`config.mk`:
```
export PLATFORM = ihp-sg13g2
export DESIGN_NAME = rr_drain_arbiter
export DESIGN_NICKNAME = d
export VERILOG_FILES = /design/src/rtl/rr_drain_arbiter.sv
export SDC_FILE = /design/constraint.sdc
export NUM_CORES = 1
export LEC_CHECK = 0
export BUFFER_PORTS_ARGS = -buffer_cell sg13g2_buf_2
export CAP_MARGIN = 15
export CORE_MARGIN = 22
export CORE_UTILIZATION = 37
export DETAILED_ROUTE_END_ITERATION = 8
export PLACE_DENSITY_LB_ADDON = 0.12
export SLEW_MARGIN = 20
export SYNTH_ARGS = -nofsm -noshare
export SYNTH_HDL_FRONTEND = slang
export SYNTH_SLANG_ARGS = --single-unit
```
`constraint.sdc`:
```
create_clock -name clk -period 2.8 [get_ports clk]
set_input_delay 0.28 -clock clk [delete_from_list [all_inputs] [get_ports clk]]
set_output_delay 0.28 -clock clk [all_outputs]
set_load 0.005 [all_outputs]
```
`src/rtl/rr_drain_arbiter.sv`:
```
// Round-robin drain stage: pops non-empty FIFOs of a bank in rotating order and
// queues each popped word with its source index in a 2-entry output skid buffer.
module rr_drain_arbiter #(
    parameter int NUM_FIFOS = 4,
    parameter int WIDTH     = 8,
    parameter int TAGWIDTH  = $clog2(NUM_FIFOS)
) (
    input  logic                 clk,
    input  logic                 rst,
    input  logic [NUM_FIFOS-1:0] empty,
    input  logic [WIDTH-1:0]     data_in,
    output logic                 req,
    output logic [TAGWIDTH-1:0]  gnt_sel,
    output logic                 out_valid,
    output logic [WIDTH-1:0]     out_data,
    output logic [TAGWIDTH-1:0]  out_tag,
    input  logic                 out_ready
);

    logic [TAGWIDTH-1:0] ptr;
    logic [TAGWIDTH-1:0] cand;
    logic                found;
    logic                any;
    logic [1:0]          cnt;
    logic                wr_idx;
    logic                rd_idx;
    logic                push;
    logic                pop;
    int                  scan_idx;

    logic [WIDTH-1:0]    buf_data [2];
    logic [TAGWIDTH-1:0] buf_tag  [2];

    assign any = |(~empty);

    // Scan starts just past the last grant and visits ptr itself last.
    always_comb begin
        cand     = ptr;
        found    = 1'b0;
        scan_idx = 0;
        for (int off = 1; off <= NUM_FIFOS; off++) begin
            scan_idx = (int'(ptr) + off) % NUM_FIFOS;
            if (!found && !empty[TAGWIDTH'(scan_idx)]) begin
                cand  = TAGWIDTH'(scan_idx);
                found = 1'b1;
            end
        end
    end

    assign gnt_sel   = (any && rst) ? cand : ptr;
    assign req       = any && (cnt != 2'd2) && rst;
    assign push      = req;
    assign out_valid = (cnt != 2'd0);
    assign pop       = out_valid && out_ready;
    assign out_data  = out_valid ? buf_data[rd_idx] : '0;
    assign out_tag   = out_valid ? buf_tag[rd_idx]  : '0;

    always_ff @(posedge clk or negedge rst) begin
        if (!rst) begin
            ptr    <= TAGWIDTH'(NUM_FIFOS - 1);
            cnt    <= 2'd0;
            wr_idx <= 1'b0;
            rd_idx <= 1'b0;
        end else begin
            if (push) begin
                ptr    <= gnt_sel;
                wr_idx <= ~wr_idx;
            end
            if (pop) begin
                rd_idx <= ~rd_idx;
            end
            cnt <= cnt + 2'(push) - 2'(pop);
        end
    end

    always_ff @(posedge clk or negedge rst) begin
        if (!rst) begin
            for (int i = 0; i < 2; i++) begin
                buf_data[i] <= '0;
                buf_tag[i]  <= '0;
            end
        end else if (push) begin
            buf_data[wr_idx] <= data_in;
            buf_tag[wr_idx]  <= gnt_sel;
        end
    end

`ifdef FORMAL
    a_req_nonempty: assert property (@(posedge clk) disable iff (!rst)
        req |-> !empty[gnt_sel]);
    a_cnt_bound: assert property (@(posedge clk) disable iff (!rst)
        cnt <= 2'd2);
    a_head_stable: assert property (@(posedge clk) disable iff (!rst)
        (out_valid && !out_ready) |=> $stable(out_data));
    a_push_tag: assert property (@(posedge clk) disable iff (!rst)
        push |=> (buf_tag[$past(wr_idx)] == $past(gnt_sel)));
`endif

endmodule

```
# Yosys cells after proc, flatten, opt, wreduce, memory -nomap -nowiden
# Cells that the tools add are included.
[word_totals] regBits=26 latchBits=0 ram_bits=0 romBits=0 in_bits=15 word_cells=76 mem_count=0
[classes] add_sub_neg=6 n_mul=0 div=0 magnitude_cmp=7 n_eq_ne=1 shift=0 n_mux=34 n_bitwise=5 reduce_logical=15
[ops] op="2-to-1 mux 8 bit" count=5
[ops] op="2-to-1 mux 2 bit" count=10
[ops] op="bitwise mux 16 bit" count=1
[ops] op="< comparator 2 x 4 -> 1 bit (second input constant)" count=4
[ops] op="2-to-1 mux 1 bit" count=11
[ops] op="binary-select mux 1 bit (select 2 bit)" count=4
[ops] op="demux 8 bit (select 1 bit)" count=1
[ops] op="logical AND 1 bit" count=8
[ops] op="logical NOT 1 bit" count=5
[ops] op="adder 2 x 1 -> 2 bit (second input constant)" count=2
[ops] op="adder 2 bit (second input constant)" count=2
[ops] op="bitwise mux 4 bit" count=1
[ops] op=">= comparator 2 bit (second input constant)" count=2
[ops] op="inverter 1 -> 2 bit" count=2
[ops] op="inverter 4 bit" count=1
[ops] op="OR reduction 4 bit" count=1
[ops] op="adder 2 x 1 -> 2 bit" count=1
[ops] op="demux 2 bit (select 1 bit)" count=1
[ops] op="< comparator 2 x 1 -> 1 bit (second input constant)" count=1
[ops] op="inequality test 2 bit (second input constant)" count=1
[ops] op="inverter 1 bit" count=2
[ops] op="nonzero test 2 bit" count=1
[ops] op="subtractor 2 x 1 -> 2 bit" count=1

# Depth between registers and ports, before layout
# Gate-level depths: netlist of the first run.
[depth] depth_word=15 ltp_mapped=7 ltp_nobuf=6

# Worst setup path before layout of the first run
# OpenSTA, ideal clock, no wires.
[synth_path] path_type="in2reg" from="input empty[3]" to="register buf_tag[1] (netlist name)" t_arrival_ns=0.966 t_required_ns=2.678 path_slack_ns=1.712 stages=6 n_path_buf=1 path_cell_list="nand4_1 nand3_1 inv_4 and2_2 buf_8 mux2_1"
[synth_lines] item="start: declaration" line_no="10" rtl="input logic [NUM_FIFOS-1:0] empty,"
[synth_lines] item="inverter 4 bit" line_no="34" rtl="assign any = |(~empty);"
[synth_lines] item="OR reduction 4 bit" line_no="34"
[synth_lines] item="logical AND 1 bit (2 in series)" line_no="51" rtl="assign req = any && (cnt != 2'd2) && rst;"
[synth_lines] item="named net req" line_no="12" rtl="output logic req,"
[synth_lines] item="end signal: indexed assignment" line_no="84" rtl="buf_tag[wr_idx] <= gnt_sel;"
[synth_lines] item="end: declaration" line_no="32" rtl="logic [TAGWIDTH-1:0] buf_tag [2];"
# The timed path passes the listed nets, and every way through them passes these cells. The select of a mux whose other input is x is not followed.
# A chain may end at the register's enable or synchronous reset.

# Final worst setup path of the first run
[layout_path] from="register ptr[0]" to="output gnt_sel[0]"
[layout_between] elab_chain_cells=14
[layout_lines] item="start: declaration" line_no="20" rtl="logic [TAGWIDTH-1:0] ptr;"
[layout_lines] item="start signal: assignment" line_no="60" rtl="ptr <= TAGWIDTH'(NUM_FIFOS - 1);"
[layout_lines] item="start signal: assignment" line_no="66" rtl="ptr <= gnt_sel;"
[layout_lines] item="adder 2 bit" line_no="42" rtl="scan_idx = (int'(ptr) + off) % NUM_FIFOS;"
[layout_lines] item="binary-select mux 1 bit (select 2 bit)" line_no="43" rtl="if (!found && !empty[TAGWIDTH'(scan_idx)]) begin"
[layout_lines] item="2-to-1 mux 1 bit (not written as such) (2 in series)" line_no="43"
[layout_lines] item="logical NOT 1 bit" line_no="43"
[layout_lines] item="logical AND 1 bit" line_no="43"
[layout_lines] item="2-to-1 mux 1 bit" line_no="43"
[layout_lines] item="logical NOT 1 bit" line_no="43"
[layout_lines] item="logical AND 1 bit" line_no="43"
[layout_lines] item="2-to-1 mux 1 bit" line_no="43"
[layout_lines] item="logical NOT 1 bit" line_no="43"
[layout_lines] item="logical AND 1 bit" line_no="43"
[layout_lines] item="2-to-1 mux 2 bit" line_no="43"
[layout_lines] item="2-to-1 mux 2 bit *" line_no="50" rtl="assign gnt_sel = (any && rst) ? cand : ptr;"
[layout_lines] item="end: declaration" line_no="13" rtl="output logic [TAGWIDTH-1:0] gnt_sel,"
# Every way passes the cells marked *; elsewhere a longest branch is shown, timed or not. The select of a mux whose other input is x is not followed.

==> results.yml, run 1 <==
status:
  status: "finished clean"
logic_synthesis:
  postSynthRegisterBits: 26
  yosysWarningCount: 1
  synth_top_area_cell: "dfrbpq_1"
  yosysUniqueCellTypes: 27
  ys_seq_area_share_pct: 51.89
  syn_avg_cell_area_um2: 18.05
  synth_area_leaders: "dfrbpq_1, mux2_1, a21oi_1, nand2b_1, nand2_1"
  synth_nets: 151
  synth_area_mm2: 0.002455
  ys.flop_type: "dfrbpq_1"
  synth_most_common_cell: "dfrbpq_1"
  syn_inst: 136
  synth_top_area_share_pct: 51.89
  synthTopCellsByCount: "dfrbpq_1, mux2_1, nand2_1, a21oi_1, nand2b_1"
clock_network:
  cts_tree: "done"
  clock_latency_ps: 190
  clockRootBuffer: "buf_4"
  cts_setup_buffers: 0
  cts.sinks: 26
  cts.clk_slew.worst_paths_ps: 50
  clock_path_buffers: 2
  cts-resized-gates: 0
  ctsHoldBuffers: 0
  cts_max_level: 2
  cts_buffers: 5
grt:
  grt_max_degree: 9
  grt_pass1_wl_um: 6818
  antenna_found_initial: 0
  grt_remaining_overflow: 0
  grt_use_total_pct: 4.064
  grt_pass1_vias: 1079
final_layout:
  fin_nets: 190
  syn2layout_area_growth_pct: 13.90
  layout-drive-gt1-share_pct: 21.14
  fill_cells: 409
  utilization_pct: 43.42
  regArea_mm2: 0.001274
  antenna-diode-count: 0
  multi_input_area_mm2: 0.001074
floorplanning:
  io_pins: 29
  n_tap_cell: 0
  start_util_pct: 38.12
  die_w_um: 125.5
  die-area_mm2: 0.01574
  die-height_um: 125.5
  rows: 21
  core_mm2: 0.006439
critical_path:
  path_cells: "buf_1, and2_1, a22oi_1, nand4_1, mux2_1, inv_1, buf_2"
  critPathMaxFanout: 6
  cp_slowest_stage_delay_ps: 210
  critical_path_class: "reg -> out"
  required_ps: 2520
  cp-start-kind: "flip-flop"
  endpoint_kind: "primary output"
  cpMaxStageDelayCell: "dfrbpq_1"
  path_buf_inv: 3
  worstPathArrival_ps: 1230
  cp-startpoint: "ptr[0]"
  r2r-start: "cnt[0]"
  cp_top_family: "simple AND/OR/NAND/NOR gates"
routing:
  drc: 0
  routed_wl_um: 4423
  ant_nets: 0
  detail_route.vias_per_cell: 5.766
  firstDrtPassIters: 4
  dr_total_vias: 1009
  drt_iter0_markers: 67
  drt-wirelength-per-cell_um: 25.27
timing:
  final-setup-viol-count: 0
  layout_setup_ws_ps: 1293
  worst_pin_slew_ps: 250.9
  period_share_pct: 53.82
  slew-limit-headroom_pct: 89.99
  drv_fanout: 0
  holdWs_ps: 281.2
  hold_viol: 0
  tns_ps: 0
  clock_skew_ps: 2.750
  slew_viol_final: 0
  clock.fmax_mhz: 663.6
  period_minus_slack_ps: 1507
  grt_setup_unrepaired: "false"
pwr:
  p_leak_nw: 238.8
  pwr-share-seq_pct: 58.2
  power_frac_clock_pct: 10.3
  finalPower_mw: 1.409
  vdd.ir_drop.worst_mv: 1.967
  switching_share_pct: 24.53
  power.density_mw_per_mm2: 504.1
  p_sw_mw: 0.3458
  p_int_mw: 1.063
  combPwrFrac_pct: 31.4
placement:
  post-place-ws_ps: 1312
  hpwl_um: 3434
  gp_congestion: 0.5131
  io_buffers: 28
hold_path:
  min_from: "data_in[1]"
  min_path_type: "in -> reg"
flow_run:
  drv_cap: 0
-- through the flow --
step | cells | area, µm²
2_1_floorplan | 136 | 2455
3_3_place_gp | 168 | 2713
3_5_place_dp | 168 | 2713
4_1_cts | 175 | 2796
5_1_grt | 175 | 2796
6_report | 175 | 2796
-- metal layers --
| metal | wire length [µm] | global-route usage (%) | share of wire [%] |
|---|---|---|---|
| Metal2 | 2499 | 10.25 | 57 |
| Metal3 | 1916 | 6.457 | 43 |
| Metal4 | 7 | 0 | 0.16 |
| Metal5 | 0 | 0 | 0 |
-- cell families (layout without fill, tap and decap cells) --
family	count (synthesis)	count (layout)	share of synthesized area (%)
XOR/XNOR	2	2	1.183
flip-flops	26	26	51.89
buffers and inverters	12	51	4.361
AO/OA/AOI/OAI	25	25	9.901
AND/OR/NAND/NOR	52	52	18.55
multiplexers	19	19	14.12
-- placed cells by master (no fill, tap or decap), types with 2 or more instances in the layout --
master / count
nand2b_1: 14
a21o_1: 2
inv_1: 7
dfrbpq_1: 26
buf_2: 28
nand2_1: 17
buf_1: 10
nand3b_1: 2
nor2b_1: 3
a21oi_1: 14
buf_4: 5
mux2_1: 18
and2_1: 3
nand4_1: 3
o21ai_1: 6
a22oi_1: 2
nand3_1: 2
xnor2_1: 2
nor2_1: 4
-- state kept, by name, indices dropped and copies added (netlist names) --
| register | count |
|---|---|
| cnt | 2 |
| ptr | 2 |
| rd_idx | 1 |
| buf_tag | 4 |
| wr_idx | 1 |
| buf_data | 16 |
-- worst reg2reg max path, stage by stage (launching register included) --
cell and delay (ps):
dfrbpq_1 240, nand2b_1 110, nand3_1 240, nor2_2 200, buf_1 260, mux2_1 220
-- area by class of cell --
class / count / share of cell area [%]
clock buffer: 5 / 2.596
sequential: 26 / 45.55
inverter: 6 / 1.363
timing repair buffer: 38 / 11.68
clock inverter: 2 / 0.3894
multi-input combinational: 98 / 38.42
-- power groups by stage --
stage / clock network (mW) / registers (mW) / logic, mW
after floorplan: 0 / 0.798 / 0.321
after global placement: 0 / 0.826 / 0.442
after detailed placement: 0 / 0.829 / 0.449
after CTS: 0.152 / 0.823 / 0.451
after global routing: 0.166 / 0.834 / 0.497
final: 0.146 / 0.821 / 0.443
-- final timing paths --
check / endpoint / slack (ps) / cells after the start
setup reg to reg: buf_data[14] / 1420 / 5
min in group asynchronous: wr_idx / 480 / 2
max in group asynchronous: buf_data[5] / 2010 / 3
hold reg to reg: wr_idx / 310 / 1
hold / removal: buf_data[1] / 280 / 2
setup / recovery: gnt_sel[0] / 1290 / 7
Power figures use the tool's default switching activity.
==> inputs of run 2 (changes only) <==
- clock period: 2.8 -> 1.3 ns (I/O delays scaled with it)
==> results.yml, run 2 (same netlist as run 1, synthesis figures left out) <==
routing:
  drc: 0
  firstDrtPassIters: 4
  routed_wl_um: 4549
  drt-wirelength-per-cell_um: 24.99
  ant_nets: 0
  dr_total_vias: 1060
  drt_iter0_markers: 50
  detail_route.vias_per_cell: 5.824
pwr:
  p_leak_nw: 234.8
  power.density_mw_per_mm2: 1075
  vdd.ir_drop.worst_mv: 5.048
timing:
  final-setup-viol-count: 0
  worst_pin_slew_ps: 222.8
  grt_setup_unrepaired: "true"
  tns_ps: 0
  clock_skew_ps: 3.720
  drv_fanout: 0
  period_minus_slack_ps: 1199
  slew-limit-headroom_pct: 91.11
  slew_viol_final: 0
  period_share_pct: 92.21
  clock.fmax_mhz: 834.2
  hold_viol: 0
critical_path:
  r2r_cells: 7
  cp_slowest_stage_delay_ps: 230
  critical_path_class: "reg -> out"
  r2r_end: "buf_data[6]"
  worstPathArrival_ps: 1070
  path_cells: "buf_1, nor3_1, o21ai_1, and4_1, mux2_1, inv_2, buf_2"
  endpoint_kind: "primary output"
  cp-startpoint: "ptr[1]"
  required_ps: 1170
  critPathMaxFanout: 8
  cpMaxStageDelayCell: "dfrbpq_2"
  r2r_slack_ps: 150
  critPathCapture: "gnt_sel[0]"
  cp-start-kind: "flip-flop"
  r2r-start: "cnt[0]"
final_layout:
  multi_input_area_mm2: 0.001074
  syn2layout_area_growth_pct: 17.29
  top_register: "buf_data"
  final_cells: 182
  top_regs: "buf_data: 16 flops, buf_tag: 4 flops"
  regArea_mm2: 0.001277
  largest_register_ffs: 16
  layout_common_cells: "buf_2, dfrbpq_1, mux2_1, nand2_1"
  final_common_cell: "buf_2"
  fin_nets: 197
  antenna-diode-count: 0
  fill_cells: 403
  layout-drive-gt1-share_pct: 24.18
grt:
  grt_remaining_overflow: 0
  grt_pass1_vias: 1118
  grt_use_total_pct: 4.136
  grt_max_degree: 9
  grt_pass1_wl_um: 7135
  antenna_found_initial: 0
floorplanning:
  die-height_um: 125.5
  rows: 21
  io_pins: 29
  core_mm2: 0.006439
  start_util_pct: 38.12
  die-area_mm2: 0.01574
  n_tap_cell: 0
  die_w_um: 125.5
placement:
  gp_congestion: 0.5133
  dp.cells: 169
  io_buffers: 28
  hpwl_um: 3574
clock_network:
  clock_path_buffers: 2
  clockRootBuffer: "buf_4"
  cts_buffers: 5
  ctsHoldBuffers: 0
  cts_tree: "done"
  cts_max_level: 2
  clock_latency_ps: 190
  cts.sinks: 26
  cts.clk_slew.worst_paths_ps: 50
hold_path:
  min_path_type: "in -> reg"
flow_run:
  drv_cap: 0
status:
  status: "finished clean"
-- run 2: cell types whose count changed in the layout (fill, tap and decap cells not counted), sizes merged --
cell and delta:
buf +7
-- run 2: how the worst min path moves through the flow --
stage,cells after the start,to,start,slack [ps]
after detailed placement,2,buf_tag[2],buf_tag[2],300
after global placement,1,wr_idx,wr_idx,290
after global routing,2,buf_data[14],data_in[6],130
final,2,buf_data[9],data_in[1],130
after CTS,2,buf_data[9],data_in[1],130
after floorplan,0,buf_data[0],rst,230
-- run 2: layer usage --
layer	GRT usage (%)	vias up	wire, µm	part of all wire [%]
Metal4	0	0	79	1.7
Metal2	10.92	467	2669	59
Metal1	-	576	-	-
Metal5	0	-	0	0
Metal3	6.208	17	1800	40
-- run 2: critical path, delay by kind of cell (launching register included) --
kind | cells | cell delay, ps
and+or+nand+nor | 2 | 230
AOI/OAI and AO/OA | 1 | 90
buffers and inverters | 3 | 200
muxes | 1 | 140
DFF | 1 | 230
-- run 2: power breakdown --
part / internal (mW) / switching (mW)
combinational: 0.587 / 0.427
sequential: 1.61 / 0.162
clock: 0.147 / 0.165
total: 2.34 / 0.754
-- run 2: repair_timing --
item / CTS / global route
resized for setup: 0 / 3
setup endpoints to repair: 0 / 2
setup buffers: 0 / 6
endpoints found under the hold margin: 0 / 0
-- run 2: area by class of cell --
class	count	area share [%]
clock buffer	5	2.520
clock inverter	2	0.3781
inverter	6	1.386
multi-input combinational	98	37.30
sequential	26	44.36
timing repair buffer	45	14.05
-- run 2: through the flow --
stage                     cell area, µm²  utilization (%)  hold WS (ps)  power, mW  setup WS, ps
final                               2879            44.72         134.6      3.095         101.2
after detailed placement            2738            42.52         297.2      2.770         102.0
after CTS                           2821            43.82         126.4      3.091         30.46
after global placement              2738            42.52         294.1      2.746         163.7
after floorplan                     2455                -         227.0      2.409         257.9
after global routing                2879            44.72         126.6      3.283        -12.88
==> inputs of run 3 (changes only) <==
- CORE_UTILIZATION: 37 -> 28
==> results.yml, run 3 (same netlist as run 1, synthesis figures left out) <==
floorplanning:
  core_mm2: 0.008448
  start_util_pct: 29.06
  io_pins: 29
  die_w_um: 137.6
  n_tap_cell: 0
  die-area_mm2: 0.01894
  die-height_um: 137.6
  rows: 24
final_layout:
  top_regs: "buf_data: 16 flops, buf_tag: 4 flops"
  top_register: "buf_data"
  regArea_mm2: 0.001277
  largest_register_ffs: 16
  antenna-diode-count: 0
  multi_input_area_mm2: 0.001076
  utilization_pct: 33.74
  final_common_cell: "buf_2"
  layout-drive-gt1-share_pct: 23.76
  layout_common_cells: "buf_2, dfrbpq_1, nand2_1, mux2_1"
  fin_nets: 196
  fill_cells: 567
  syn2layout_area_growth_pct: 16.11
timing:
  worst_pin_slew_ps: 267.7
  grt_setup_unrepaired: "false"
  tns_ps: 0
  holdWs_ps: 129.4
  drv_fanout: 0
  period_share_pct: 93.30
  period_minus_slack_ps: 1213
  hold_viol: 0
  slew-limit-headroom_pct: 89.32
  clock.fmax_mhz: 824.5
  final-setup-viol-count: 0
  clock_skew_ps: 2.454
  slew_viol_final: 0
clock_network:
  cts_tree: "done"
  cts.clk_slew.worst_paths_ps: 50
  cts_buffers: 5
  clock_latency_ps: 190
  clock_path_buffers: 2
  clockRootBuffer: "buf_4"
  cts.sinks: 26
  cts_max_level: 2
critical_path:
  required_ps: 1170
  r2r_end: "buf_data[0]"
  cp-startpoint: "ptr[1]"
  critPathCapture: "gnt_sel[0]"
  r2r_slack_ps: 140
  r2r_cells: 6
  cp-start-kind: "flip-flop"
  critPathMaxFanout: 8
  endpoint_kind: "primary output"
  worstPathArrival_ps: 1080
  critical_path_class: "reg -> out"
  r2r-start: "cnt[0]"
routing:
  routed_wl_um: 4688
  drt-wirelength-per-cell_um: 25.90
  dr_total_vias: 1067
  firstDrtPassIters: 4
  drc: 0
  detail_route.vias_per_cell: 5.895
  drt_iter0_markers: 33
  ant_nets: 0
pwr:
  power.density_mw_per_mm2: 1074
  p_leak_nw: 360.9
  vdd.ir_drop.worst_mv: 5.524
  finalPower_mw: 3.062
grt:
  grt_remaining_overflow: 0
  grt_use_total_pct: 3.436
  grt_pass1_vias: 1107
  antenna_found_initial: 0
  grt_max_degree: 9
  grt_pass1_wl_um: 7164
flow_run:
  drv_cap: 0
placement:
  gp_congestion: 0.5067
  hpwl_um: 3760
  io_buffers: 28
status:
  status: "finished clean"
hold_path:
  min_path_type: "in -> reg"
-- run 3: changes by cell type in the layout (fill, tap and decap cells not counted), sizes merged --
cell	delta
buf	-1
-- run 3: worst min-delay path by stage --
stage,from,end,slack (ps),cells past startpoint
after CTS,data_in[2],buf_data[10],120,2
after global placement,wr_idx,wr_idx,290,1
after floorplan,rst,buf_data[0],230,0
after detailed placement,buf_tag[2],buf_tag[2],300,2
after global routing,data_in[0],buf_data[0],120,2
final,data_in[2],buf_data[2],130,2
-- run 3: cell type report --
class / count / area share, %
repair buffers: 44 / 13.18
multi-input cells: 98 / 37.75
clock buffers: 5 / 2.546
inverters: 6 / 1.337
clock inverters: 2 / 0.3819
flip-flops and latches: 26 / 44.81
-- run 3: where the power goes --
group / switching (mW) / internal, mW / total (mW)
clock network: 0.172 / 0.147 / 0.320
logic: 0.402 / 0.561 / 0.962
registers: 0.172 / 1.61 / 1.78
total: 0.746 / 2.32 / 3.06
-- run 3: routing by layer --
metal,GRT usage [%],wire length [µm],up-vias
Metal1,-,-,574
Metal2,8.873,2562,484
Metal3,5.315,2092,9
Metal4,0,33,0
Metal5,0,0,-
-- run 3: worst max-delay path, stage by stage, from the launching register on --
cell and delay [ps]:
dfrbpq_2 230, nor2b_1 90, a22oi_1 100, nand4_1 160
mux2_2 190, inv_1 40, buf_2 70
-- run 3: repair_timing --
item,in CTS,in global routing
hold buffers,0,0
setup endpoints to repair,0,9
gates resized for setup,0,3
setup buffers,0,4
-- run 3: metrics by stage --
stage	worst slack, ps	instances	instance area, µm²
floorplan	257.9	136	2455
global placement	62.32	170	2732
detailed placement	44.72	170	2732
CTS	1.545	177	2816
global route	14.21	181	2850
finish	87.12	181	2850
